This design was run with modified .lib files in place of the original ASAP7 PDK's. Gate delays, capacitances and power were changed (see the excerpt below), so these are not the results of the original ASAP7. The PDK's .lef, .gds and wire RC files are unchanged.

<file path="src/rtl/scan_decoder_pkg.sv">
// Shared constants and helpers for the scan_decoder block.
// Mode encodings plus the active-low one-hot pattern generator used by the decode stage.
package scan_decoder_pkg;

    localparam logic MODE_DIRECT = 1'b0;
    localparam logic MODE_SCAN   = 1'b1;

    localparam int unsigned MAX_SEL_W = 6;
    localparam int unsigned MAX_N     = 1 << MAX_SEL_W;

    // Active-low one-hot: only bit idx is low; an out-of-range idx yields all ones.
    function automatic logic [MAX_N-1:0] onehot_n(input logic [MAX_SEL_W-1:0] idx,
                                                  input int unsigned          width);
        logic [MAX_N-1:0] pat;
        pat = '1;
        if (32'(idx) < width) begin
            pat[idx] = 1'b0;
        end
        return pat;
    endfunction

endpackage

</file>
<file path="src/rtl/scan_decoder_if.sv">
// Control/data bundle between a scan_decoder and whatever drives it.
// The master side supplies enables, mode and addressing; the slave side returns the decoded selects.
interface scan_decoder_if #(
    parameter int unsigned SEL_W = 3,
    parameter int unsigned DIV_W = 16
);
    localparam int unsigned N = 1 << SEL_W;

    logic             g1;
    logic             not_g2;
    logic             not_g3;
    logic             mode;
    logic             load;
    logic [SEL_W-1:0] sel;
    logic [DIV_W-1:0] div;
    logic [N-1:0]     not_y;
    logic [SEL_W-1:0] idx;
    logic             wrap;

    modport master (
        output g1, not_g2, not_g3, mode, load, sel, div,
        input  not_y, idx, wrap
    );

    modport slave (
        input  g1, not_g2, not_g3, mode, load, sel, div,
        output not_y, idx, wrap
    );

endinterface

</file>
<file path="src/rtl/scan_tick.sv">
// Dwell prescaler for scan mode: counts 0..div while running and flags the step cycle.
// tick is combinational so the index can advance on the same edge the count is reached.
module scan_tick #(
    parameter int unsigned DIV_W = 16
) (
    input  logic             clk,
    input  logic             rst,
    input  logic             run,
    input  logic             clr,
    input  logic [DIV_W-1:0] div,
    output logic             tick
);

    logic [DIV_W-1:0] cnt;

    // >= rather than == so lowering div below the running count steps immediately.
    assign tick = run && (cnt >= div);

    // Holding (not clearing) while stopped lets a paused dwell resume where it left off.
    always_ff @(posedge clk or posedge rst) begin
        if (rst) begin
            cnt <= '0;
        end else if (clr) begin
            cnt <= '0;
        end else if (run) begin
            cnt <= tick ? '0 : cnt + DIV_W'(1);
        end
    end

endmodule

</file>
<file path="src/rtl/scan_decoder.sv">
// Registered, enable-gated active-low N-way decoder with direct-load and auto-scan indexing.
// idx, not_y and wrap all come straight from flops, so the selects are glitch-free.
module scan_decoder
    import scan_decoder_pkg::*;
#(
    parameter int unsigned SEL_W = 3,
    parameter int unsigned DIV_W = 16
) (
    input  logic     clk,
    input  logic     rst,
    scan_decoder_if.slave bus
);

    localparam int unsigned N = 1 << SEL_W;

    logic             en;
    logic             scan;
    logic             tick;
    logic             step;
    logic [SEL_W-1:0] idx_q;
    logic [SEL_W-1:0] idx_next;
    logic [N-1:0]     not_y_q;
    logic [N-1:0]     not_y_next;
    logic             wrap_q;
    logic             wrap_next;

    assign en   = bus.g1 & ~bus.not_g2 & ~bus.not_g3;
    assign scan = (bus.mode == MODE_SCAN);
    assign step = en & scan & tick;

    // Prescaler sits at zero in direct mode so a switch to scan starts a full dwell.
    scan_tick #(
        .DIV_W (DIV_W)
    ) u_tick (
        .clk  (clk),
        .rst  (rst),
        .run  (en & scan),
        .clr  (~scan),
        .div  (bus.div),
        .tick (tick)
    );

    // Next index first, then decode from it so not_y and idx always agree.
    always_comb begin
        idx_next   = idx_q;
        wrap_next  = 1'b0;
        not_y_next = '1;
        if (step) begin
            idx_next  = idx_q + SEL_W'(1);
            wrap_next = (idx_q == SEL_W'(N - 1));
        end else if (en && !scan && bus.load) begin
            idx_next = bus.sel;
        end
        if (en) begin
            not_y_next = N'(onehot_n(MAX_SEL_W'(idx_next), N));
        end
    end

    always_ff @(posedge clk or posedge rst) begin
        if (rst) begin
            idx_q   <= '0;
            not_y_q <= '1;
            wrap_q  <= 1'b0;
        end else begin
            idx_q   <= idx_next;
            not_y_q <= not_y_next;
            wrap_q  <= wrap_next;
        end
    end

    assign bus.idx   = idx_q;
    assign bus.not_y = not_y_q;
    assign bus.wrap  = wrap_q;

endmodule

</file>
<file path="src/flat_wrapper.sv">
// flat-port wrapper written by rule: the top's interface ports become plain ports
module scan_decoder_flat import scan_decoder_pkg::*;
#(
    parameter int unsigned SEL_W = 3,
    parameter int unsigned DIV_W = 16
)
  (clk, rst, bus_g1, bus_not_g2, bus_not_g3, bus_mode, bus_load, bus_sel, bus_div, bus_not_y, bus_idx, bus_wrap);
  scan_decoder_if #(.SEL_W(SEL_W), .DIV_W(DIV_W)) bus_i ();
  input  logic clk;
  input  logic rst;
  input wire logic [$bits(bus_i.g1)-1:0] bus_g1;
  input wire logic [$bits(bus_i.not_g2)-1:0] bus_not_g2;
  input wire logic [$bits(bus_i.not_g3)-1:0] bus_not_g3;
  input wire logic [$bits(bus_i.mode)-1:0] bus_mode;
  input wire logic [$bits(bus_i.load)-1:0] bus_load;
  input wire logic [$bits(bus_i.sel)-1:0] bus_sel;
  input wire logic [$bits(bus_i.div)-1:0] bus_div;
  output wire logic [$bits(bus_i.not_y)-1:0] bus_not_y;
  output wire logic [$bits(bus_i.idx)-1:0] bus_idx;
  output wire logic [$bits(bus_i.wrap)-1:0] bus_wrap;
  assign bus_i.g1 = bus_g1;
  assign bus_i.not_g2 = bus_not_g2;
  assign bus_i.not_g3 = bus_not_g3;
  assign bus_i.mode = bus_mode;
  assign bus_i.load = bus_load;
  assign bus_i.sel = bus_sel;
  assign bus_i.div = bus_div;
  assign bus_not_y = bus_i.not_y;
  assign bus_idx = bus_i.idx;
  assign bus_wrap = bus_i.wrap;
  scan_decoder #(.SEL_W(SEL_W), .DIV_W(DIV_W)) u_core (.clk(clk), .rst(rst), .bus(bus_i));
endmodule
</file>
<file path="config.mk">
export PLATFORM = asap7
export DESIGN_NAME = scan_decoder_flat
export DESIGN_NICKNAME = d
export VERILOG_FILES = /design/src/rtl/scan_decoder_pkg.sv /design/src/rtl/scan_decoder_if.sv /design/src/rtl/scan_tick.sv /design/src/rtl/scan_decoder.sv /design/src/flat_wrapper.sv
export SDC_FILE = /design/constraint.sdc
export NUM_CORES = 1
export LEC_CHECK = 0
export BC_NLDM_LIB_FILES = /design/modified/asap7sc7p5t_AO_RVT_FF_nldm_211120.lib /design/modified/asap7sc7p5t_INVBUF_RVT_FF_nldm_220122.lib /design/modified/asap7sc7p5t_OA_RVT_FF_nldm_211120.lib /design/modified/asap7sc7p5t_SIMPLE_RVT_FF_nldm_211120.lib /design/modified/asap7sc7p5t_SEQ_RVT_FF_nldm_220123.lib
export BUFFER_PORTS_ARGS = -buffer_cell BUFx2_ASAP7_75t_R
export CAP_MARGIN = 10
export CORE_AREA = 1.5 1.5 8.7 8.9
export CORNER = BC
export CTS_BUF_LIST = BUFx4_ASAP7_75t_R
export CTS_CLUSTER_SIZE = 30
export DETAILED_ROUTE_END_ITERATION = 16
export DIE_AREA = 0 0 10.2 10.4
export PLACE_DENSITY = 0.84
export SYNTH_ARGS = -nofsm -noshare
export SYNTH_HDL_FRONTEND = slang
export SYNTH_HIERARCHICAL = 1
export SYNTH_MINIMUM_KEEP_SIZE = 0
export SYNTH_SLANG_ARGS = --single-unit
</file>
<file path="constraint.sdc">
# times in ps, capacitances in fF
create_clock -name clk -period 920 [get_ports clk]
set_input_delay 184 -clock clk [delete_from_list [all_inputs] [get_ports clk]]
set_output_delay 184 -clock clk [all_outputs]
set_load 3 [all_outputs]
</file>
<file path="asap7_excerpts/config.mk">
# From asap7/config.mk (excerpt)
# A value set with ?= is a default, which the design's own settings replace.
export DONT_USE_CELLS          = *x1p*_ASAP7* *xp*_ASAP7*
export DONT_USE_CELLS          += SDF* ICG*
export IO_PLACER_H             ?= M4
export IO_PLACER_V             ?= M5
export MIN_ROUTING_LAYER       ?= M2
export MIN_CLK_ROUTING_LAYER   ?= M4
export MAX_ROUTING_LAYER       ?= M7
</file>
<file path="asap7_excerpts/tech.lef">
# From asap7/lef/asap7_tech_1x_201209.lef (excerpt)
LAYER M1
  TYPE ROUTING ;
  DIRECTION VERTICAL ;
  PITCH 0.036 ;
  WIDTH 0.018 ;
END M1
LAYER M2
  TYPE ROUTING ;
  DIRECTION HORIZONTAL ;
  WIDTH 0.018 ;
  PITCH 0.045 0.036 ;
END M2
LAYER M3
  TYPE ROUTING ;
  DIRECTION VERTICAL ;
  PITCH 0.036 ;
  WIDTH 0.018 ;
END M3
LAYER M4
  TYPE ROUTING ;
  DIRECTION HORIZONTAL ;
  PITCH 0.048 ;
  WIDTH 0.024 ;
END M4
LAYER M5
  TYPE ROUTING ;
  DIRECTION VERTICAL ;
  PITCH 0.048 ;
  WIDTH 0.024 ;
END M5
LAYER M6
  TYPE ROUTING ;
  DIRECTION HORIZONTAL ;
  PITCH 0.064 ;
  WIDTH 0.032 ;
END M6
LAYER M7
  TYPE ROUTING ;
  DIRECTION VERTICAL ;
  PITCH 0.064 ;
  WIDTH 0.032 ;
  TYPE ROUTING ;
  DIRECTION VERTICAL ;
END M7
# From asap7/lef/asap7sc7p5t_28_R_1x_220121a.lef (excerpt)
SITE asap7sc7p5t
  CLASS CORE ;
  SIZE 0.054 BY 0.270 ;
END asap7sc7p5t
</file>
<file path="asap7_excerpts/setRC.tcl">
# From asap7/setRC.tcl (excerpt)
# Resistance in kohm and capacitance in fF, per um of wire. Final timing uses extracted values instead.
set_layer_rc -layer M2 -resistance 4.62311E-02 -capacitance 1.84542E-01
set_layer_rc -layer M3 -resistance 3.63251E-02 -capacitance 1.53955E-01
set_layer_rc -layer M4 -resistance 2.03083E-02 -capacitance 1.89434E-01
set_layer_rc -layer M5 -resistance 1.93005E-02 -capacitance 1.71593E-01
set_layer_rc -layer M6 -resistance 1.18619E-02 -capacitance 1.76146E-01
set_layer_rc -layer M7 -resistance 1.25311E-02 -capacitance 1.47030E-01
set_wire_rc -signal -resistance 3.23151E-02 -capacitance 1.73323E-01
set_wire_rc -clock -resistance 5.13971E-02 -capacitance 1.44549E-01
</file>
<file path="asap7_excerpts/modified/cells.lib">
/* modified .lib: these are not the original PDK's values */
/* An excerpt, not the whole library; the values are the modified ones that the flow read. It holds,
   for a selection of cell families, the type with the most total area after synthesis of the first
   run. Some cells of the worst setup path after synthesis of the first run are included. Delay
   tables are given for some arcs of that path, cut to the rows and columns near its slews and
   loads. Where several tables fit an arc's edges, the slowest sets its delay; tables that set no
   delay on this path are left out. Further tables are examples, with their first few index points
   only. All files have the units and conditions of the first. Everything else is left out. */
/* /design/modified/asap7sc7p5t_AO_RVT_FF_nldm_211120.lib (modified) */
library (asap7sc7p5t_AO_RVT_FF_nldm_211120) {
  delay_model : table_lookup;
  capacitive_load_unit (1,ff);
  leakage_power_unit : "1pW";
  time_unit : "1ps";
  voltage_unit : "1V";
  nom_voltage : 0.77;
  lu_table_template (delay_template_7x7_x1) {
    variable_1 : input_net_transition;
    variable_2 : total_output_net_capacitance;
  }
  cell (AO221x1_ASAP7_75t_R) {
    area : 0.1458;
    pin (Y) {
      direction : output;
      function : "(A1 * A2) + (B1 * B2) + (C)";
      max_capacitance : 46.08;
      timing () {
        related_pin : "A2";
        timing_sense : positive_unate;
        timing_type : combinational;
        when : "(A1 * B1 * !B2 * !C)";
        cell_fall (delay_template_7x7_x1) {
          index_1 ("5, 10, 20");
          index_2 ("0.72, 1.44, 2.88");
          values ( \
            "34.593, 38.7888, 45.7817", \
            "36.3047, 40.5246, 47.5119", \
            "39.2762, 43.4915, 50.4697" \
          );
        }
      }
    }
    pin (A1) {
      direction : input;
      capacitance : 0.519154;
      rise_capacitance : 0.511711;
      fall_capacitance : 0.519154;
    }
    pin (A2) {
      direction : input;
      capacitance : 0.48531;
      rise_capacitance : 0.482494;
      fall_capacitance : 0.48531;
    }
    pin (B1) {
      direction : input;
      capacitance : 0.564731;
      rise_capacitance : 0.564717;
      fall_capacitance : 0.564731;
    }
    pin (B2) {
      direction : input;
      capacitance : 0.53221;
      rise_capacitance : 0.53221;
      fall_capacitance : 0.527186;
    }
    pin (C) {
      direction : input;
      capacitance : 0.529068;
      rise_capacitance : 0.521421;
      fall_capacitance : 0.529068;
    }
  }
  cell (AO32x1_ASAP7_75t_R) {
    area : 0.11664;
    leakage_power () {
      value : 96.4487;
    }
    pin (Y) {
      direction : output;
      function : "(A1 * A2 * A3) + (B1 * B2)";
      max_capacitance : 46.08;
    }
    pin (A1) {
      direction : input;
      capacitance : 0.550374;
      rise_capacitance : 0.545523;
      fall_capacitance : 0.550374;
    }
    pin (A2) {
      direction : input;
      capacitance : 0.46504;
      rise_capacitance : 0.46504;
      fall_capacitance : 0.461724;
    }
    pin (A3) {
      direction : input;
      capacitance : 0.512274;
      rise_capacitance : 0.512274;
      fall_capacitance : 0.508694;
    }
    pin (B1) {
      direction : input;
      capacitance : 0.48105;
      rise_capacitance : 0.480307;
      fall_capacitance : 0.48105;
    }
    pin (B2) {
      direction : input;
      capacitance : 0.438658;
      rise_capacitance : 0.438658;
      fall_capacitance : 0.433575;
    }
  }
}
/* /design/modified/asap7sc7p5t_INVBUF_RVT_FF_nldm_220122.lib (modified) */
library (asap7sc7p5t_INVBUF_RVT_FF_nldm_211120) {
  lu_table_template (delay_template_7x7_x1) {
    variable_1 : input_net_transition;
    variable_2 : total_output_net_capacitance;
  }
  cell (BUFx12f_ASAP7_75t_R) {
    area : 0.26244;
    pin (Y) {
      direction : output;
      function : "A";
      max_capacitance : 368.64;
      timing () {
        related_pin : "A";
        timing_sense : positive_unate;
        timing_type : combinational;
        cell_fall (delay_template_7x7_x1) {
          index_1 ("10, 20");
          index_2 ("5.76, 11.52");
          values ( \
            "16.2101, 18.2555", \
            "19.7317, 21.7929" \
          );
        }
      }
    }
    pin (A) {
      direction : input;
      capacitance : 2.65379;
      rise_capacitance : 2.65379;
      fall_capacitance : 2.64885;
    }
  }
  cell (BUFx6f_ASAP7_75t_R) {
    area : 0.1458;
    leakage_power () {
      value : 485.33;
    }
    pin (Y) {
      direction : output;
      function : "A";
      max_capacitance : 184.32;
    }
    pin (A) {
      direction : input;
      capacitance : 1.35982;
      rise_capacitance : 1.35982;
      fall_capacitance : 1.35621;
    }
  }
  cell (INVx1_ASAP7_75t_R) {
    area : 0.04374;
    leakage_power () {
      value : 64.9062;
    }
    pin (Y) {
      direction : output;
      function : "!A";
      max_capacitance : 46.08;
    }
    pin (A) {
      direction : input;
      capacitance : 0.738413;
      rise_capacitance : 0.738372;
      fall_capacitance : 0.738413;
    }
  }
  cell (INVx5_ASAP7_75t_R) {
    area : 0.10206;
    pin (Y) {
      direction : output;
      function : "!A";
      max_capacitance : 184.32;
      timing () {
        related_pin : "A";
        timing_sense : negative_unate;
        timing_type : combinational;
        cell_rise (delay_template_7x7_x1) {
          index_1 ("5, 10, 20");
          index_2 ("2.88, 5.76, 11.52");
          values ( \
            "5.40956, 7.2513, 10.9021", \
            "6.90219, 9.17927, 12.8301", \
            "9.0056, 12.0356, 16.6679" \
          );
        }
      }
    }
    pin (A) {
      direction : input;
      capacitance : 3.48669;
      rise_capacitance : 3.48669;
      fall_capacitance : 3.4799;
    }
  }
}
/* /design/modified/asap7sc7p5t_OA_RVT_FF_nldm_211120.lib (modified) */
library (asap7sc7p5t_OA_RVT_FF_nldm_211120) {
  lu_table_template (delay_template_7x7_x1) {
    variable_1 : input_net_transition;
    variable_2 : total_output_net_capacitance;
  }
  power_lut_template (power_template_7x7_x1) {
    variable_1 : input_transition_time;
    variable_2 : total_output_net_capacitance;
  }
  cell (OA21x2_ASAP7_75t_R) {
    area : 0.10206;
    leakage_power () {
      value : 229.682;
    }
    pin (Y) {
      direction : output;
      function : "(A1 * B) + (A2 * B)";
      max_capacitance : 92.16;
      timing () {
        related_pin : "B";
        timing_sense : positive_unate;
        timing_type : combinational;
        when : "(A1 * !A2)";
        cell_fall (delay_template_7x7_x1) {
          index_1 ("10, 20");
          index_2 ("1.44, 2.88");
          values ( \
            "22.7351, 26.2195", \
            "27.7323, 31.249" \
          );
        }
      }
      internal_power () {
        related_pin : "B";
        when : "(!A1 * A2)";
        rise_power (power_template_7x7_x1) {
          index_1 ("5, 10");
          index_2 ("1.44, 2.88");
          values ( \
            "0.13266, 0.138799", \
            "0.129055, 0.134787" \
          );
        }
      }
    }
    pin (A1) {
      direction : input;
      capacitance : 0.612173;
      rise_capacitance : 0.604019;
      fall_capacitance : 0.612173;
    }
    pin (A2) {
      direction : input;
      capacitance : 0.642005;
      rise_capacitance : 0.642005;
      fall_capacitance : 0.641937;
    }
    pin (B) {
      direction : input;
      capacitance : 0.629958;
      rise_capacitance : 0.629958;
      fall_capacitance : 0.622959;
    }
  }
}
/* /design/modified/asap7sc7p5t_SIMPLE_RVT_FF_nldm_211120.lib (modified) */
library (asap7sc7p5t_SIMPLE_RVT_FF_nldm_250407) {
  lu_table_template (delay_template_7x7) {
    variable_1 : input_net_transition;
    variable_2 : total_output_net_capacitance;
  }
  power_lut_template (power_template_7x7) {
    variable_1 : input_transition_time;
    variable_2 : total_output_net_capacitance;
  }
  cell (AND3x1_ASAP7_75t_R) {
    area : 0.08748;
    cell_leakage_power : 77.3788;
    leakage_power () {
      value : 77.3788;
    }
    pin (Y) {
      direction : output;
      function : "(A * B * C)";
      max_capacitance : 46.08;
      timing () {
        related_pin : "A";
        timing_sense : positive_unate;
        timing_type : combinational;
        cell_rise (delay_template_7x7) {
          index_1 ("5, 10");
          index_2 ("0.72, 1.44, 2.88");
          values ( \
            "16.9965, 19.7588, 24.4757", \
            "18.3515, 21.0985, 25.808" \
          );
        }
      }
    }
    pin (A) {
      direction : input;
      capacitance : 0.659855;
      rise_capacitance : 0.658946;
      fall_capacitance : 0.659855;
    }
    pin (B) {
      direction : input;
      capacitance : 0.618571;
      rise_capacitance : 0.618571;
      fall_capacitance : 0.607289;
    }
    pin (C) {
      direction : input;
      capacitance : 0.651871;
      rise_capacitance : 0.651871;
      fall_capacitance : 0.639813;
    }
  }
  cell (MAJx2_ASAP7_75t_R) {
    area : 0.13122;
    cell_leakage_power : 209.165;
    leakage_power () {
      value : 209.165;
    }
    pin (Y) {
      direction : output;
      function : "(A * B) + (A * C) + (B * C)";
      max_capacitance : 92.16;
      timing () {
        related_pin : "A";
        timing_sense : positive_unate;
        timing_type : combinational;
        cell_rise (delay_template_7x7) {
          index_1 ("5, 10");
          index_2 ("1.44, 2.88, 5.76");
          values ( \
            "25.2862, 29.1983, 35.8907", \
            "27.4838, 31.3899, 38.066" \
          );
        }
      }
    }
    pin (A) {
      direction : input;
      capacitance : 0.838313;
      rise_capacitance : 0.838313;
      fall_capacitance : 0.837924;
    }
    pin (B) {
      direction : input;
      capacitance : 1.58839;
      rise_capacitance : 1.57436;
      fall_capacitance : 1.58839;
    }
    pin (C) {
      direction : input;
      capacitance : 1.36787;
      rise_capacitance : 1.36463;
      fall_capacitance : 1.36787;
    }
  }
  cell (NAND2x2_ASAP7_75t_R) {
    area : 0.1458;
    cell_leakage_power : 308.159;
    leakage_power () {
      value : 308.159;
    }
    pin (Y) {
      direction : output;
      function : "(!A) + (!B)";
      max_capacitance : 92.16;
      timing () {
        related_pin : "B";
        timing_sense : negative_unate;
        timing_type : combinational;
        cell_fall (delay_template_7x7) {
          index_1 ("20, 40, 80");
          index_2 ("1.44, 2.88");
          values ( \
            "10.8061, 14.252", \
            "12.9229, 17.527", \
            "15.0135, 20.9921" \
          );
        }
      }
    }
    pin (A) {
      direction : input;
      capacitance : 2.16206;
      rise_capacitance : 2.16206;
      fall_capacitance : 2.09728;
    }
    pin (B) {
      direction : input;
      capacitance : 2.28841;
      rise_capacitance : 2.28449;
      fall_capacitance : 2.28841;
    }
  }
  cell (NOR2x1_ASAP7_75t_R) {
    area : 0.08748;
    cell_leakage_power : 77.5252;
    leakage_power () {
      value : 77.5252;
    }
    pin (Y) {
      direction : output;
      function : "(!A * !B)";
      max_capacitance : 46.08;
      internal_power () {
        related_pin : "B";
        rise_power (power_template_7x7) {
          index_1 ("5, 10, 20");
          index_2 ("0.72, 1.44, 2.88");
          values ( \
            "0.349666, 0.357747, 0.364246", \
            "0.340682, 0.347383, 0.356215", \
            "0.339094, 0.342494, 0.348127" \
          );
        }
      }
    }
    pin (A) {
      direction : input;
      capacitance : 1.06765;
      rise_capacitance : 1.0317;
      fall_capacitance : 1.06765;
    }
    pin (B) {
      direction : input;
      capacitance : 1.08211;
      rise_capacitance : 1.08211;
      fall_capacitance : 1.08019;
    }
  }
  cell (NOR2x2_ASAP7_75t_R) {
    area : 0.1458;
    pin (Y) {
      direction : output;
      function : "(!A * !B)";
      max_capacitance : 92.16;
      timing () {
        related_pin : "B";
        timing_sense : negative_unate;
        timing_type : combinational;
        cell_rise (delay_template_7x7) {
          index_1 ("5, 10, 20");
          index_2 ("2.88, 5.76, 11.52");
          values ( \
            "10.0869, 14.8469, 24.1927", \
            "11.9744, 16.7551, 26.1321", \
            "15.0476, 20.675, 30.1" \
          );
        }
      }
    }
    pin (A) {
      direction : input;
      capacitance : 2.06614;
      rise_capacitance : 1.998;
      fall_capacitance : 2.06614;
    }
    pin (B) {
      direction : input;
      capacitance : 2.18205;
      rise_capacitance : 2.18205;
      fall_capacitance : 2.17791;
    }
  }
  cell (OR3x1_ASAP7_75t_R) {
    area : 0.08748;
    pin (Y) {
      direction : output;
      function : "(A) + (B) + (C)";
      max_capacitance : 46.08;
      timing () {
        related_pin : "B";
        timing_sense : positive_unate;
        timing_type : combinational;
        cell_fall (delay_template_7x7) {
          index_1 ("10, 20");
          index_2 ("0.72, 1.44");
          values ( \
            "20.4775, 23.0609", \
            "22.6995, 25.2808" \
          );
        }
      }
    }
    pin (A) {
      direction : input;
      capacitance : 0.889025;
      rise_capacitance : 0.889025;
      fall_capacitance : 0.887355;
    }
    pin (B) {
      direction : input;
      capacitance : 0.833934;
      rise_capacitance : 0.817986;
      fall_capacitance : 0.833934;
    }
    pin (C) {
      direction : input;
      capacitance : 0.878924;
      rise_capacitance : 0.861102;
      fall_capacitance : 0.878924;
    }
  }
  cell (OR4x1_ASAP7_75t_R) {
    area : 0.10206;
    cell_leakage_power : 73.0704;
    leakage_power () {
      value : 73.0704;
    }
    pin (Y) {
      direction : output;
      function : "(A) + (B) + (C) + (D)";
      max_capacitance : 46.08;
    }
    pin (A) {
      direction : input;
      capacitance : 0.893425;
      rise_capacitance : 0.893425;
      fall_capacitance : 0.891317;
    }
    pin (B) {
      direction : input;
      capacitance : 0.834557;
      rise_capacitance : 0.818916;
      fall_capacitance : 0.834557;
    }
    pin (C) {
      direction : input;
      capacitance : 0.832774;
      rise_capacitance : 0.815546;
      fall_capacitance : 0.832774;
    }
    pin (D) {
      direction : input;
      capacitance : 0.857402;
      rise_capacitance : 0.838671;
      fall_capacitance : 0.857402;
    }
  }
  cell (TIEHIx1_ASAP7_75t_R) {
    area : 0.04374;
    cell_leakage_power : 1.7124;
    leakage_power () {
      value : 1.7124;
    }
    pin (H) {
      direction : output;
      function : "1";
    }
  }
  cell (XNOR2x2_ASAP7_75t_R) {
    area : 0.16038;
    cell_leakage_power : 259.333;
    leakage_power () {
      value : 259.333;
    }
    pin (Y) {
      direction : output;
      function : "(A * B) + (!A * !B)";
      max_capacitance : 92.16;
      timing () {
        related_pin : "A";
        timing_sense : non_unate;
        timing_type : combinational;
        cell_rise (delay_template_7x7) {
          index_1 ("5, 10, 20");
          index_2 ("1.44, 2.88, 5.76");
          values ( \
            "34.4206, 38.1845, 44.942", \
            "36.3386, 40.1114, 46.8621", \
            "39.6954, 43.4634, 50.2316" \
          );
        }
      }
    }
    pin (A) {
      direction : input;
      capacitance : 1.08224;
      rise_capacitance : 1.07583;
      fall_capacitance : 1.08224;
    }
    pin (B) {
      direction : input;
      capacitance : 1.01434;
      rise_capacitance : 1.01434;
      fall_capacitance : 0.918217;
    }
  }
}
/* /design/modified/asap7sc7p5t_SEQ_RVT_FF_nldm_220123.lib (modified) */
library (asap7sc7p5t_SEQ_RVT_FF_nldm_220123) {
  lu_table_template (delay_template_7x7) {
    variable_1 : input_net_transition;
    variable_2 : total_output_net_capacitance;
  }
  power_lut_template (passive_power_template_7x1) {
    variable_1 : input_transition_time;
  }
  cell (DFFASRHQNx1_ASAP7_75t_R) {
    area : 0.37908;
    leakage_power () {
      value : 240.245;
    }
    pin (QN) {
      direction : output;
      function : "IQN";
      max_capacitance : 46.08;
      timing () {
        related_pin : "CLK";
        timing_sense : non_unate;
        timing_type : rising_edge;
        cell_rise (delay_template_7x7) {
          index_1 ("5, 10");
          index_2 ("0.72, 1.44, 2.88");
          values ( \
            "59.4797, 65.166, 74.5517", \
            "61.919, 67.6216, 77.0118" \
          );
        }
      }
    }
    pin (CLK) {
      direction : input;
      capacitance : 0.593719;
      rise_capacitance : 0.593719;
      fall_capacitance : 0.59349;
      internal_power () {
        when : "(!D * !RESETN * !SETN * !QN)";
        rise_power (passive_power_template_7x1) {
          index_1 ("5, 10");
          values ( \
            "0.317775, 0.313177" \
          );
        }
      }
    }
    pin (D) {
      direction : input;
      capacitance : 0.735646;
      rise_capacitance : 0.735646;
      fall_capacitance : 0.732203;
    }
    pin (RESETN) {
      direction : input;
      capacitance : 0.947433;
      rise_capacitance : 0.947433;
      fall_capacitance : 0.944358;
    }
    pin (SETN) {
      direction : input;
      capacitance : 1.37406;
      rise_capacitance : 1.37129;
      fall_capacitance : 1.37406;
    }
    ff (IQN,IQNN) {
      clear : "!SETN";
      clocked_on : "CLK";
      next_state : "!D";
      preset : "!RESETN";
    }
  }
}
</file>
(results with the modified .lib)
== Yosys cells after proc, flatten, opt, wreduce, memory -nomap -nowiden ==
Index checks and enable logic that the tools add are counted.

* $add $sub $neg: 2
* Eq/ne operators: 2
* Bitwise gates (word level): 7
* Multiplexer cells: 9
* Order comparisons: 3
* Divide/modulo/power cells: 0
* Reductions and logical operators: 5
* Shift-type cells: 0
* Multiply operators: 0

{| class="wikitable"
|+ Operators by type and width
! cell !! count
|-
| $mux W16 || 3
|-
| $add A16 B1 Y16 const B || 1
|-
| $ge A16 B16 Y1 || 1
|-
| $mux W8 || 1
|-
| $not A8 Y8 || 1
|-
| $lt A3 B7 Y1 const B || 1
|-
| $mux W3 || 2
|-
| $and A1 B1 Y1 || 4
|-
| $logic_and A1 B1 Y1 || 4
|-
| $add A3 B1 Y3 const B || 1
|-
| $demux W1 S3 || 1
|-
| $eq A3 B3 Y1 const B || 1
|-
| $ge A3 B1 Y1 const B || 1
|-
| $mux W1 || 2
|-
| $ne A2 B1 Y1 const B || 1
|-
| $not A1 Y1 || 2
|-
| $logic_not A1 Y1 || 1
|}

* Memories kept: 0
* Flip-flop bits (word level): 28
* Bits in latches: 0
* Bits in read-only memories: 0
* Output and inout bits: 12
* Logic and storage cells: 32
* Input port bits: 26
* RAM bits: 0

== Depth between registers and ports, before layout ==
Gate-level depths: netlist of the first run.

* Word-level depth: 13
* Gate-level depth with buffers: 15
* Depth with buffers taken out: 11

== Modules after synthesis ==
The synthesis of the first run kept the hierarchy.

{| class="wikitable"
|+ By module, submodules not included
! module !! instances !! area an instance (um^2) !! cells an instance !! sequential area each (um^2)
|-
| scan_tick || 1 || 21.535 || 168 || 6.065
|-
| scan_decoder || 1 || 9.564 || 69 || 4.549
|}

== Worst setup path after synthesis of the first run ==
No wires, ideal clock.

* Path kind: input -> register
* From: in bus_div[2]
* To: reg u_core.not_y_q[1], in the netlist u_core/bus.not_y[1]
* Buffers on the path: 3
* Stages on the path: 14
* Setup slack: 360.8 ps
* Library setup time: 23.6 ps
* Data arrival time: 535.6 ps
* Cells stage by stage: AO222x2 OA22x2 OA211x2 OA211x2 BUFx6f BUFx12f NOR2x2 NAND2x2 OA21x2 OR3x1 AO221x1 BUFx6f INVx5 OR3x2

* Longest elaborated chain between the ends: 10

{| class="wikitable"
|+ Ends and longest elaborated chain
! element !! line !! source
|-
| start, declared || flat_wrapper.sv:17 || <nowiki>input wire logic [$bits(bus_i.div)-1:0] bus_div;</nowiki>
|-
| $ge A16 B16 Y1 * || scan_tick.sv:17 || <nowiki>assign tick = run && (cnt >= div);</nowiki>
|-
| $logic_and A1 B1 Y1 * || scan_tick.sv:17 ||
|-
| named net u_core.tick || scan_decoder.sv:18 || <nowiki>logic tick;</nowiki>
|-
| $and A1 B1 Y1 * || scan_decoder.sv:29 || <nowiki>assign step = en & scan & tick;</nowiki>
|-
| $mux W3 * || scan_decoder.sv:48 || <nowiki>if (step) begin</nowiki>
|-
| named net u_core.idx_next[2] || scan_decoder.sv:21 || <nowiki>logic [SEL_W-1:0] idx_next;</nowiki>
|-
| $lt A3 B7 Y1 (implied by the code) / $ge A3 B1 Y1 (equally long branches) || scan_decoder_pkg.sv:17 || <nowiki>pat[idx] = 1'b0;</nowiki>
|-
| $logic_and A1 B1 Y1 (implied by the code) || scan_decoder_pkg.sv:17 ||
|-
| $mux W1 (implied by the code) || scan_decoder_pkg.sv:17 ||
|-
| $demux W1 S3 * || scan_decoder_pkg.sv:17 ||
|-
| $not A8 Y8 (no source line) * || -- ||
|-
| $mux W8 * || scan_decoder.sv:54 || <nowiki>if (en) begin</nowiki>
|-
| named net u_core.not_y_next[1] || scan_decoder.sv:23 || <nowiki>logic [N-1:0] not_y_next;</nowiki>
|-
| end signal, assigned || scan_decoder.sv:66 || <nowiki>not_y_q <= not_y_next;</nowiki>
|-
| end, declared || scan_decoder.sv:22 || <nowiki>logic [N-1:0] not_y_q;</nowiki>
|}

The timed path passes the listed nets; every way through them passes the cells marked *.
A chain may end at the register's enable or synchronous reset.

== Final worst setup path of the first run ==
* From: in bus_div[15]
* To: reg u_core.not_y_q[1], in the netlist u_core/bus.not_y[1]

The elaborated chain is that of the path after synthesis.

== Cells and area after synthesis of the first run, for the excerpt's cell types ==
{| class="wikitable"
|+ Instances and area
! library cell !! count !! area (um^2)
|-
| DFFASRHQNx1 || 28 || 10.614
|-
| NOR2x1 || 27 || 2.362
|-
| OA21x2 || 21 || 2.143
|-
| XNOR2x2 || 11 || 1.764
|-
| INVx1 || 30 || 1.312
|-
| AND3x1 || 12 || 1.050
|-
| BUFx6f || 7 || 1.021
|-
| OR4x1 || 9 || 0.919
|-
| OR3x1 || 10 || 0.875
|-
| AO32x1 || 5 || 0.583
|-
| NAND2x2 || 2 || 0.292
|-
| NOR2x2 || 2 || 0.292
|-
| BUFx12f || 1 || 0.262
|-
| MAJx2 || 2 || 0.262
|-
| INVx5 || 2 || 0.204
|-
| AO221x1 || 1 || 0.146
|-
| TIEHIx1 || 2 || 0.087
|-
| types not in the excerpt (20) || 65 || 6.911
|-
| all cells || 237 || 31.099
|}

== Worst setup path after synthesis of the first run, arc by arc ==
No wires, ideal clock.

* Path kind: input -> register
* Arrival at the input port: 184.0 ps

{| class="wikitable"
|+ Arc by arc
! library cell !! pins !! edges !! input transition (ps) !! load (fF) !! cell delay (ps)
|-
| AO222x2 || A2 -> Y || fall -> fall || 0.0 || 0.61 || 46.5
|-
| OA22x2 || B2 -> Y || fall -> fall || 15.5 || 0.54 || 32.8
|-
| OA211x2 || A1 -> Y || fall -> fall || 10.5 || 0.54 || 35.0
|-
| OA211x2 || A1 -> Y || fall -> fall || 14.4 || 1.36 || 38.9
|-
| BUFx6f || A -> Y || fall -> fall || 17.8 || 6.82 || 20.9
|-
| BUFx12f || A -> Y || fall -> fall || 11.1 || 7.61 || 17.2
|-
| NOR2x2 || B -> Y || fall -> rise || 8.7 || 5.16 || 15.3
|-
| NAND2x2 || B -> Y || rise -> fall || 26.5 || 2.69 || 14.8
|-
| OA21x2 || B -> Y || fall -> fall || 19.2 || 1.67 || 27.9
|-
| OR3x1 || B -> Y || fall -> fall || 14.0 || 0.49 || 20.5
|-
| AO221x1 || A2 -> Y || fall -> fall || 7.9 || 1.36 || 39.3
|-
| BUFx6f || A -> Y || fall -> fall || 20.0 || 7.03 || 21.9
|-
| INVx5 || A -> Y || fall -> rise || 11.4 || 4.30 || 8.4
|-
| OR3x2 || A -> Y || rise -> rise || 9.9 || 0.74 || 12.1
|}

* Data arrival time: 535.6 ps
* Required time: 896.4 ps
* Setup slack: 360.8 ps

(results with the modified .lib)
==> results of run 1 <==
per-layer routing:
layer / wire length [um] / vias to the layer above
M2: 202 / 1161
M1: - / 874
M7: 0 / -
M6: 0 / 0
M4: 63 / 18
M5: 10 / 0
M3: 254 / 117
flip-flops by register name (all words and copies together), names as in the netlist:
register           flops
u_core/bus.not_y       8
u_core/u_tick/cnt     16
u_core/bus.idx         3
u_core/bus.wrap        1
cells by family after synthesis:
logic type	after synthesis	synth area share
adders and majority gates	2	0.008439
other	2	0.002813
and+or+nand+nor	91	0.2813
xor gates and xnor gates	11	0.05673
buffers and inverters	52	0.1219
DFF	28	0.3413
AOI/OAI and AO/OA	51	0.1875
how the worst min path moves through the flow:
stage | startpoint | endpoint | slack, ps | cells after the start
global route | u_core/bus.idx[2]$_DFF_PP0_ | u_core/bus.wrap$_DFF_PP0_ | 81 | 2
floorplan | u_core/bus.idx[2]$_DFF_PP0_ | u_core/bus.wrap$_DFF_PP0_ | 74 | 2
detailed placement | u_core/bus.idx[2]$_DFF_PP0_ | u_core/bus.wrap$_DFF_PP0_ | 78 | 2
finish | u_core/bus.idx[2]$_DFF_PP0_ | u_core/bus.wrap$_DFF_PP0_ | 80 | 2
global placement | u_core/bus.idx[2]$_DFF_PP0_ | u_core/bus.wrap$_DFF_PP0_ | 81 | 2
CTS | u_core/bus.idx[2]$_DFF_PP0_ | u_core/bus.wrap$_DFF_PP0_ | 79 | 2
power by group through the flow:
stage               Combinational (mW)  Sequential (mW)  Clock (mW)
floorplan                       0.0305           0.0377           0
CTS                             0.0279           0.0415      0.0249
global placement                0.0275           0.0425           0
finish                          0.0278           0.0415      0.0250
detailed placement              0.0278           0.0425           0
global route                    0.0292           0.0419      0.0261
metrics by stage:
step / hold WS (ps) / instance area [um^2] / power, mW
global placement: 80.78 / 34.23 / 0.06993
CTS: 79.44 / 34.61 / 0.09426
detailed placement: 77.54 / 34.23 / 0.07031
finish: 79.93 / 34.61 / 0.09432
global route: 80.85 / 34.61 / 0.09717
floorplan: 73.94 / 32.24 / 0.06815
area by class of cell:
cell class | instances | area share
inverters | 33 | 0.04549
clock buffers | 3 | 0.008846
flip-flops and latches | 28 | 0.3067
multi-input cells | 155 | 0.4798
well taps | 52 | 0.04381
repair buffers | 37 | 0.07793
clock inverters | 1 | 0.002106
tie cells | 28 | 0.03538
critical path, delay by kind of cell:
kind / cells / cell delay [ps]
buffers and inverters: 2 / 34
AO/OA/AOI/OAI: 4 / 213
XOR/XNOR: 1 / 45
AND/OR/NAND/NOR: 5 / 115
cells in the final DEF, fill, tap and decap left out, types with 2 or more instances in the layout:
| cell | instances |
|---|---|
| AND2x2 | 8 |
| AND3x1 | 12 |
| AND4x1 | 4 |
| AO21x1 | 5 |
| AO32x1 | 5 |
| BUFx2 | 37 |
| BUFx4 | 3 |
| DFFASRHQNx1 | 28 |
| INVx1 | 30 |
| INVx5 | 2 |
| MAJx2 | 2 |
| NAND2x1 | 2 |
| NAND2x2 | 2 |
| NOR2x1 | 27 |
| NOR2x2 | 2 |
| NOR3x1 | 3 |
| OA211x2 | 6 |
| OA21x2 | 21 |
| OA22x2 | 6 |
| OAI21x1 | 2 |
| OR2x2 | 5 |
| OR3x1 | 10 |
| OR3x2 | 4 |
| OR4x1 | 9 |
| OR5x1 | 3 |
| TIEHIx1 | 28 |
| XNOR2x2 | 11 |
==> results.md, run 1 <==
- The routed layout has 2170 vias.
- The clock latency at the later pin of the worst-skew pair is 51 ps.
- The number of placed instances, taps included, is 333.
- The type of the worst setup path is in -> reg.
- The most used flip-flop cell after synthesis is DFFASRHQNx1.
- After synthesis, the share of flip-flops with an asynchronous set or reset is 1.000.
- In this run the number of H-tree levels came out at 1.
- TritonCTS built the clock tree.
- The longest clock path from root to sink contains 2 buffers.
- For this run, global-route usage on M3 was measured as 0.1151.
- The worst setup path is captured at a flop.
- Counting I/O delays and the setup requirement, the final critical path takes 563.8 ps.
- The number of setup buffers added after CTS is 0.
- The half-perimeter wire length after detailed placement is 415.3 um.
- The floorplan die height is 10.40 um.
- The total number of yosys warnings is 34.
- At the placement stage, the worst setup path has a slack of 305.1 ps.
- The post-cts repair resize count is 0.
- The ratio of final minimum period to clock period is 0.6129.
- The fill cell instance count of the final layout is 297.
- The worst register-to-register path has a depth of 11.
- Of the total power, registers draw 0.440.
- The fraction of M2 tracks used by global routing is 0.1485.
- Entering global routing, the biggest net connects 26 pins.
- The final count of pins violating max slew is 0.
- The initial utilization of the core area, before any placement, comes to 0.6168.
- In the final layout, the share of cells above drive strength 1 is 0.3965.
- The overall fraction of global-route tracks in use is 0.06122.
- Once detail routing completed, the nets flagged for antenna violations numbered 0.
- The global routing stage identified its most utilized layer as M2.
- The number of iterations in the first detailed-routing pass is 4.
- The top-level port count is 38.
- The worst hold path class is reg -> reg.
- The cell taking the most area after synthesis is DFFASRHQNx1.
- By instance count, the cell type seen most on the critical path is OA211x2.
- Setup repair after global routing left no endpoint under its margin.
- The largest fanout on the critical path is 17.
- The number of input and output port buffers inserted is 37.
- The run finished with clean final reports.
- The routing usage on M4 is 0.02422.
- After technology mapping, the gate count stands at 237.
- Following the worst setup path forward leads to its endpoint at u_core/bus.not_y[1]$_DFF_PP1_.
- Tracing the worst setup path back leads to its startpoint at bus_div[15].
- The worst ir drop on vdd is 0.0009980 V.
- In the final layout, the multi-input gates occupy 16.61 um^2.
- The final non-filler cell total is 337.
- The sort of element at the start of the critical path is an input port.
- The largest single stage delay on the critical path is 76 ps.
- The layout net count is 312.
- Measured along the x axis, the die boundary spans 10.20 um.
- In this run the clock root is driven by a BUFx4.
- In the routed design, unresolved DRC markers number 0.
- By area the synthesized netlist is led by DFFASRHQNx1 34%, NOR2x1 7.6%, OA21x2 6.9%.
- Clock-pin slew was measured on the worst setup and hold paths at 29 ps.
- The netlist area before placement is 31.10 um^2.
- The final worst-path setup slack is 356.2 ps.
- Yosys instantiated no cell more often than INVx1.
- The worst pin sits at a relative slew slack of 0.4947.
- Among all stages on the critical path, the largest delay is contributed by OA211x2.
- Setup violations remaining at the end of the flow were counted as 0.
- The first global-routing pass estimated 874 um of wire.
- The sequential cells in the finished layout cover a total of 10.61 um^2.
- The number of core rows is 26.
- Summed over all layers, the global routing overflow is 0.
- The power share of the clock group is 0.265.
- The data arrival time at the worst-slack endpoint is 596 ps.
- The required arrival time at the worst endpoint is 952 ps.
- The combinational group share of total power is 0.295.
- The final RePlAce weighted congestion is 0.5268.
- The floorplan step defined a core boundary enclosing 50.42 um^2.
- The die covers 106.1 um^2.
- The maximum clock frequency is 1774 MHz.
- Measured on the finished design, the core utilization comes to 0.6865.
- The worst register-to-register path begins at u_core/u_tick/cnt[1]$_DFFE_PP0P_.
- The number of buffers inserted for hold repair after clock tree synthesis is 0.
- Of the post-synthesis cell area, the dominant cell type holds 0.3413.
- The final hold violation count is 0.
- The total leakage power is 29.20 nW.
- The worst setup slack for register-to-register paths is 361 ps.
- The switching share of power is 0.4146.
- The synthesized design contains 28 register bits.
- The number of antenna cells inserted is 0.
- The share of the yosys chip area belonging to registers is 0.3413.
- The via count of the first global-routing pass is 2017.
- For the pin with the worst max-slew slack, the measured transition is 161.7 ps.
- The net switching power is 0.03911 mW.
- From synthesis to final layout, the design area changed by 11.30%.
- The number of vias per cell after detailed routing is 6.439.
- The worst register-to-register path ends at u_core/bus.not_y[1]$_DFF_PP1_.
- The number of design-rule violations left by the first detailed-router iteration is 34.
- On the final layout, the worst clock skew is 4.142 ps.
- Each instance of the synthesized netlist takes up on average 0.1312 um^2.
- The signal on the critical path passes through BUFx2 > XNOR2x2 > OR4x1 > OA211x2 > OA211x2 > NOR2x2 > NAND2x2 > OA21x2 > OR3x1 > AO221x1 > INVx5 > OR3x2.
- The detailed-route wire length is 531 um.
- The commonest cells after synthesis are 30 x INVx1, 28 x DFFASRHQNx1, 27 x NOR2x1, 21 x OA21x2, 12 x AND3x1.
- After detailed routing, the average wire length per cell comes to 1.576 um.
- Clock tree synthesis found a total of 28 sinks.
- Cell internal power was estimated by the tool at 0.05518 mW.
- The distinct cell type count after synthesis is 37.
- The setup TNS is 0 ps.
- In this run, CTS created clock tree buffers numbering 3.
- Across the run, the number of max-cap violations was 0.
- For this design the ratio of total power to cell area is 2725 nW/um^2.
No activity file was read; power rests on OpenSTA's default activity.
==> run 2, diff against run 1 <==
Settings changed: ABC_AREA set to 1, CORE_AREA 1.5 1.5 8.7 8.9 to 1.5 1.5 9.6 9.8, DIE_AREA 0 0 10.2 10.4 to 0 0 11.1 11.3, PLACE_DENSITY 0.84 to 0.77.
Clock period 920 ps to 460 ps, I/O delays scaled along.
(results with the modified .lib)
==> results.md, run 2 <==
- The worst relative slew slack is 0.4653.
- During placement, the flow inserted port buffers numbering 37.
- Counting flops with an async set or reset pin after synthesis yields a share of 1.000.
- The largest register by flop count is u_core/u_tick/cnt.
- The number of gates resized after CTS was 0.
- The worst clock skew is 3.814 ps.
- The first detailed-routing pass took 2 iterations.
- The longest clock path from root to sink contains 2 buffers.
- TritonCTS built the clock tree.
- The total number of yosys warnings is 34.
- In this run the static leakage power is 33.57 nW.
- The half-perimeter wire length after detailed placement is 464.7 um.
- The total clock sinks is 28.
- The critical path goes through NAND2x1 > OAI21x1 > OAI21x1 > OAI21x1 > AOI21x1 > AND4x2 > NOR3x1 > NOR2x1 > NOR2x1 > NAND2x1.
- STA classifies the critical path startpoint as a flop.
- At the end of routability-driven placement, the weighted congestion stood at 0.5361.
- The final hold violation count is 0.
- The region available for standard cell placement spans 65.17 um^2.
- The clock reaches the later pin of the worst-skew pair after 50 ps.
- In the final layout, the share of cells above drive strength 1 is 0.2312.
- The top-level port count is 38.
- The largest fanout on the critical path is 8.
- The layout net count is 373.
- The time the final worst path needs with I/O delays and setup is 409.5 ps.
- The final count of pins violating max slew came to 0.
- The setup TNS is 0 ps.
- The first global-routing pass estimated 1004 um of wire.
- The number of vias per cell after detailed routing is 5.874.
- The most frequent standard cell in the layout excluding fill and tap cells is NOR2x1.
- The run finished with clean final reports.
- Global routing finished with a remaining overflow of 0.
- Setup violations remaining at the end of the flow were counted as 0.
- The share of synthesized area in the top cell type comes to 0.3090.
- In the global route stage, overall resource usage came out at 0.05926.
- The tool flagged a number of max-cap violations equal to 0.
- After clock tree synthesis, the clock-pin slew on the worst setup and hold paths is 28 ps.
- The top cell types in the final layout, fill and taps aside, are 54 x NOR2x1, 42 x INVx1, 37 x BUFx2, 29 x NAND2x1.
- STA puts the critical path data arrival time at 438 ps.
- Static timing analysis puts the maximum clock frequency at 2442 MHz.
- The average detailed-routed wire length per instance is 1.404 um.
- The repair_antennas step left the layout with diodes totalling 0.
- The initial utilization of the core area, before any placement, comes to 0.5271.
- For the pin with the worst max-slew slack, the measured transition is 171.1 ps.
- In the synthesized netlist, the cells that appear most often are 54 x NOR2x1, 42 x INVx1, 29 x NAND2x1, 28 x DFFASRHQNx1, 23 x OAI21x1.
- The buffers inserted during post-CTS setup optimization is 0.
- The detailed-route wire length is 570 um.
- In the post-synthesis netlist, the cell with the most instances is NOR2x1.
- The number of clock buffers added by TritonCTS is 3.
- The total via count after detailed routing is 2385.
- STA classifies the critical path endpoint as a flop.
- The biggest cell delay along the critical path is 104 ps.
- Entering global routing, the biggest net connects 19 pins.
- Detailed routing placed a total of 287 um of wire on M3.
- The required arrival time at the worst endpoint is 489 ps.
- The slowest cell on the critical path is DFFASRHQNx1.
- The count of mapped cells out of synthesis is 287.
- The most common cell type on the critical path is OAI21x1.
- The root buffer cell chosen for the clock tree is BUFx4.
- Dividing total power by cell area gives a power density of 4344 nW/um^2.
- By area the synthesized netlist is led by DFFASRHQNx1 31%, NOR2x1 14%, OAI21x1 7.8%.
- Across the VDD grid, the largest voltage drop is 0.001730 V.
- The share of the yosys chip area belonging to registers is 0.3090.
- Wire segments on M4 add up to 39 um in the final route.
- The netlist area before placement is 34.35 um^2.
- The critical path is of the reg -> reg type.
- The via count of the first global-routing pass is 2378.
- Synthesis inferred 28 register bits.
- The worst hold path class is in -> async.
- The area of the die is 125.4 um^2.
- The area growth from synthesis to layout is 14.01%.
- The length of routed wiring on M2 is 221 um.
- The ratio of final minimum period to clock period is 0.8903.
- Setup repair after global routing left no endpoint under its margin.
- Among all flip-flop cells after synthesis, the most frequent one is DFFASRHQNx1.
- The cell taking the most area after synthesis is DFFASRHQNx1.
- In this run, the number of DRC markers left after iteration 0 of detailed routing was 38.
- From bottom edge to top edge, the die measures 11.30 um.
- After detailed routing, the number of remaining DRC violations is 0.
- Power comes to 0.1701 mW.
- For this design, the CTS-stage hold fixing added 0 buffers.
- The number of core rows is 30.
- The flip-flop count of the largest register after layout is 16.
- The distinct cell type count after synthesis is 29.
- The number of antenna-violating nets in the routed design is 0.
- The synthesized area per cell is 0.1197 um^2.
- The H-tree depth is 1.
- The overall die width is 11.10 um.
==> run 2: cell types whose count changed after synthesis, sizes merged, moves of 6 or more <==
cell	change
OR3	-7
NAND2	+26
OAI21	+21
OA22	-6
NOR2	+33
XNOR2	-11
BUF	-8
OA21	-21
OA211	-6
INV	+12
AND4	+7
AND2	+7
AOI21	+6
==> run 2: worst max-delay path, delay by kind of cell (launching register included) <==
family | cells | cell delay [ps]
AND/OR/NAND/NOR | 6 | 186
AO/OA/AOI/OAI | 4 | 95
flip-flops | 1 | 104
==> run 2: final cells by class <==
class                      count  area [um^2]
fill                         398        26.01
multi-input combinational    201        20.22
sequential                    28        10.61
timing repair buffer          40        2.960
inverter                      45        2.027
tap                           60        1.750
tie                           28        1.225
clock buffer                   3       0.3062
clock inverter                 1      0.05832
==> run 2: path summary, 6_finish.rpt <==
kind	from	end	slack (ps)	cells past startpoint
setup / recovery	u_core/u_tick/cnt[5]$_DFFE_PP0P_	u_core/bus.not_y[5]$_DFF_PP1_	50	10
hold / removal	rst	u_core/bus.wrap$_DFF_PP0_	50	2
setup reg to reg	u_core/u_tick/cnt[5]$_DFFE_PP0P_	u_core/bus.not_y[5]$_DFF_PP1_	50	10
hold reg to reg	u_core/bus.idx[2]$_DFF_PP0_	u_core/bus.wrap$_DFF_PP0_	83	2
max in group asynchronous	rst	u_core/bus.not_y[5]$_DFF_PP1_	338	2
min in group clk	bus_sel[2]	u_core/bus.idx[2]$_DFF_PP0_	73	4
==> run 2: metal layers <==
layer  track usage  part of all wire
M7               0                 0
M6               0                 0
M5         0.01859             0.037
M4         0.01252             0.068
M3          0.1257              0.50
M2          0.1294              0.39
==> run 2: kinds of logic (layout without fill, tap and decap cells) <==
| kind of cell | count (synthesis) | after routing | synth area share |
|---|---|---|---|
| other | 2 | 28 | 0.002547 |
| DFF | 28 | 28 | 0.3090 |
| and+or+nand+nor | 165 | 165 | 0.4665 |
| xor gates and xnor gates | 1 | 1 | 0.004669 |
| buffers and inverters | 56 | 89 | 0.09975 |
| adders and majority gates | 1 | 1 | 0.003820 |
| AOI/OAI and AO/OA | 34 | 34 | 0.1138 |
==> run 2: where the power goes <==
part / switching [mW] / internal, mW / total, mW / leakage, nW
clock network: 0.0313 / 0.0170 / 0.0483 / 0.490
registers: 0.00349 / 0.0624 / 0.0659 / 3.89
logic: 0.0386 / 0.0174 / 0.0560 / 29.2
total: 0.0734 / 0.0967 / 0.170 / 33.6
==> run 2: metrics by stage <==
stage | hold WS, ps | std cells | setup slack, ps | utilization | cell area (um^2)
floorplan | 84.25 | 313 | 40.90 | - | 35.49
global placement | 82.30 | 402 | 54.87 | 0.5953 | 38.80
detailed placement | 82.54 | 402 | 52.02 | 0.5953 | 38.80
CTS | 50.29 | 406 | 52.16 | 0.6009 | 39.16
global route | 49.77 | 406 | 34.67 | 0.6009 | 39.16
finish | 49.73 | 406 | 50.46 | 0.6009 | 39.16
==> run 3, diff against run 2 <==
Settings changed: CELL_PAD_IN_SITES_DETAIL_PLACEMENT set to 2, CELL_PAD_IN_SITES_GLOBAL_PLACEMENT set to 2, CORE_AREA 1.5 1.5 9.6 9.8 to 1.5 1.5 11.7 11.9, DIE_AREA 0 0 11.1 11.3 to 0 0 13.2 13.4, PLACE_DENSITY 0.77 to 0.76.
(results with the modified .lib)
==> results.md, run 3 (synthesis results as in run 2) <==
- The flow ran to the end, and the final reports show no timing, DRC or antenna violations.
- The total via count after detailed routing is 2440.
- The number of antenna diodes in the final layout is 0.
- The share of layout cells above drive strength 1 is 0.2356.
- The number of CTS-inserted buffers is 3.
- The layout net count is 375.
- Dividing the detail-routed wire length by the instance count gives 1.639 um.
- The number of buffers and inverters on the critical path is 0.
- The tightest min-delay check is of the in -> async type.
- The final setup violation count is 0.
- On the critical path the largest part of the delay comes from simple AND/OR/NAND/NOR gates.
- In this run the worst path has a maximum fanout of 8.
- The initial utilization of the core area, before any placement, comes to 0.3298.
- After clock tree synthesis, the clock-pin slew on the worst setup and hold paths is 29 ps.
- The total leakage power is 33.84 nW.
- On the worst path, the slowest cell contributes a delay of 106 ps.
- The first-pass GRT wire length is 1177 um.
- Summed over all nets, wire length on M3 after detailed routing comes to 351 um.
- The number of design-rule violations left by the first detailed-router iteration is 49.
- Adding up every negative setup slack in the final design gives 0 ps.
- Clock latency on the worst-skew pair, taken at its later pin, is 51 ps.
- On the final layout, the worst hold slack is 49.20 ps.
- The time the final worst path needs with I/O delays and setup is 408.2 ps.
- Derived from the worst setup path, the maximum achievable clock frequency is 2450 MHz.
- Of the total power, the share spent switching nets is 0.4351.
- The most common cell type on the critical path is OAI21x1.
- At the end of routability-driven placement, the weighted congestion stood at 0.5152.
- The detailed-route wire length is 695 um.
- The CTS tree is done.
- After routing the design area is 39.82 um^2.
- The final hold violation count is 0.
- For this design the total switching power over the nets is 0.07531 mW.
- The overall die width is 13.20 um.
- The kind of capture point of the worst setup path is a flop.
- The fill cell instance count of the final layout is 694.
- The floorplan step defined a die boundary enclosing 176.9 um^2.
- During placement, the flow inserted port buffers numbering 37.
- Leaving out fill and tap cells, the most frequent cells in the layout are 54 x NOR2x1, 42 x INVx1, 37 x BUFx2, 29 x NAND2x1.
- The number of iterations in the first detailed-routing pass is 4.
- The power share of the clock group is 0.291.
- The sequential group share of total power is 0.380.
- Relative to the synthesized area, the layout overhead comes to 15.92%.
- In this run the cell area measured after placement is 39.44 um^2.
- After detailed routing, the number of remaining DRC violations is 0.
- The root buffer cell chosen for the clock tree is BUFx4.
- The signal on the critical path passes through NAND2x1 > OAI21x1 > OAI21x1 > OAI21x1 > AOI21x1 > AND4x2 > NOR3x1 > NOR2x1 > NOR2x1 > NAND2x1.
- The tool flagged a number of max-cap violations equal to 0.
- The final non-filler cell total is 424.
- The number of antenna-violating nets in the routed design is 0.
- Dividing the final minimum period by the clock period gives 0.8874.
- The critical path in this run is classified as reg -> reg.
- The worst register-to-register path begins at u_core/u_tick/cnt[5]$_DFFE_PP0P_.
- The overall fraction of global-route tracks in use is 0.04915.
- At the worst endpoint, the arrival time is 438 ps.
- The H-tree depth is 1.
- The worst ir drop on vdd is 0.001550 V.
- The via count of the first global-routing pass is 2569.
- The largest buffer count on any clock path is 2.
- The wire-length estimate of the detail-placed layout is 585.7 um.
- The register with the most flip-flops in the layout has 16 of them.
- The final count of pins violating max slew is 0.
- Leaving out fill and tap cells, the most frequent cell in the layout is NOR2x1.
- The floorplan die height is 13.40 um.
- During I/O placement, the number of pins put on the boundary was 38.
- The length of routed M4 wiring is 31 um.
- The buffers inserted during post-CTS setup optimization is 0.
- The combinational group share of total power is 0.329.
- The transition time at the pin with the least slew margin is 132.7 ps.
- The slowest cell on the critical path is DFFASRHQNx1.
- The core area is 104.2 um^2.
- Counting every sink on the clock net gives 28.
- The number of buffers inserted for hold repair after clock tree synthesis is 0.
- The required arrival time at the worst endpoint is 490 ps.
- The internal power of the cells is 0.09773 mW.
- Setup repair after global routing left no endpoint under its margin.
- Across the routed clock network, the largest skew measured is 4.239 ps.
- Measured against its own limit, the worst slew margin works out to 0.5852.
- The length of routed wiring on M2 is 287 um.
- Including well taps, the total number of placed cells is 420.
- The start point of the critical path is u_core/u_tick/cnt[5]$_DFFE_PP0P_.
- Entering global routing, the biggest net connects 20 pins.
- The total congestion overflow is 0.
- In the routed layout, each cell is associated on average with a via count of 5.755.
- STA classifies the critical path startpoint as a flop.
- Counting flops per register, the top entry is u_core/u_tick/cnt.
- Row generation in the floorplan step produced 38 rows.
- In this run, post-CTS repair resized a total of 0 instances.
- In this run the power density over the cells is 4346 nW/um^2.
[run 3: worst reg2reg max path, stage by stage, from the launching register on]
cell and delay [ps]:
DFFASRHQNx1 106, NAND2x1 43, OAI21x1 24, OAI21x1 29
OAI21x1 17, AOI21x1 24, AND4x2 44, NOR3x1 30
NOR2x1 20, NOR2x1 27, NAND2x1 24
[run 3: final timing paths]
path	to	slack (ps)	cells past startpoint
hold / removal	u_core/bus.idx[2]$_DFF_PP0_	49	2
setup reg to reg	u_core/bus.not_y[7]$_DFF_PP1_	52	10
setup / recovery	u_core/bus.not_y[7]$_DFF_PP1_	52	10
max in group asynchronous	u_core/bus.not_y[7]$_DFF_PP1_	338	2
hold reg to reg	u_core/bus.wrap$_DFF_PP0_	83	2
min in group clk	u_core/bus.idx[2]$_DFF_PP0_	71	4
[run 3: layout make-up]
| cell class | instances | area, um^2 | area share |
|---|---|---|---|
| multi-input combinational | 201 | 20.22 | 0.5079 |
| sequential | 28 | 10.61 | 0.2666 |
| timing repair buffer | 42 | 3.135 | 0.07873 |
| tap | 76 | 2.216 | 0.05566 |
| inverter | 45 | 2.027 | 0.05090 |
| tie | 28 | 1.225 | 0.03076 |
| clock buffer | 3 | 0.3062 | 0.007689 |
| clock inverter | 1 | 0.07290 | 0.001831 |
[run 3: per-stage QoR]
stage | setup slack [ps] | util | power [mW]
floorplan | 40.90 | - | 0.1096
global placement | 57.31 | 0.3786 | 0.1246
detailed placement | 53.32 | 0.3786 | 0.1254
CTS | 50.10 | 0.3823 | 0.1745
global route | 35.06 | 0.3823 | 0.1799
finish | 51.81 | 0.3823 | 0.1731
[run 3: power groups by stage]
| stage | Sequential (mW) | Clock [mW] | Combinational, mW |
|---|---|---|---|
| after floorplan | 0.0672 | 0 | 0.0424 |
| after global placement | 0.0677 | 0 | 0.0569 |
| after detailed placement | 0.0677 | 0 | 0.0578 |
| after CTS | 0.0658 | 0.0509 | 0.0578 |
| after global routing | 0.0660 | 0.0533 | 0.0606 |
| final | 0.0657 | 0.0504 | 0.0570 |
[run 3: per-layer routing]
| layer | GRT usage | vias up | part of all wire |
|---|---|---|---|
| M7 | 0 | - | 0 |
| M6 | 0 | 0 | 0 |
| M5 | 0.01589 | 0 | 0.035 |
| M4 | 0.009713 | 22 | 0.045 |
| M3 | 0.1055 | 78 | 0.51 |
| M2 | 0.1060 | 1329 | 0.41 |
| M1 | - | 1011 | - |
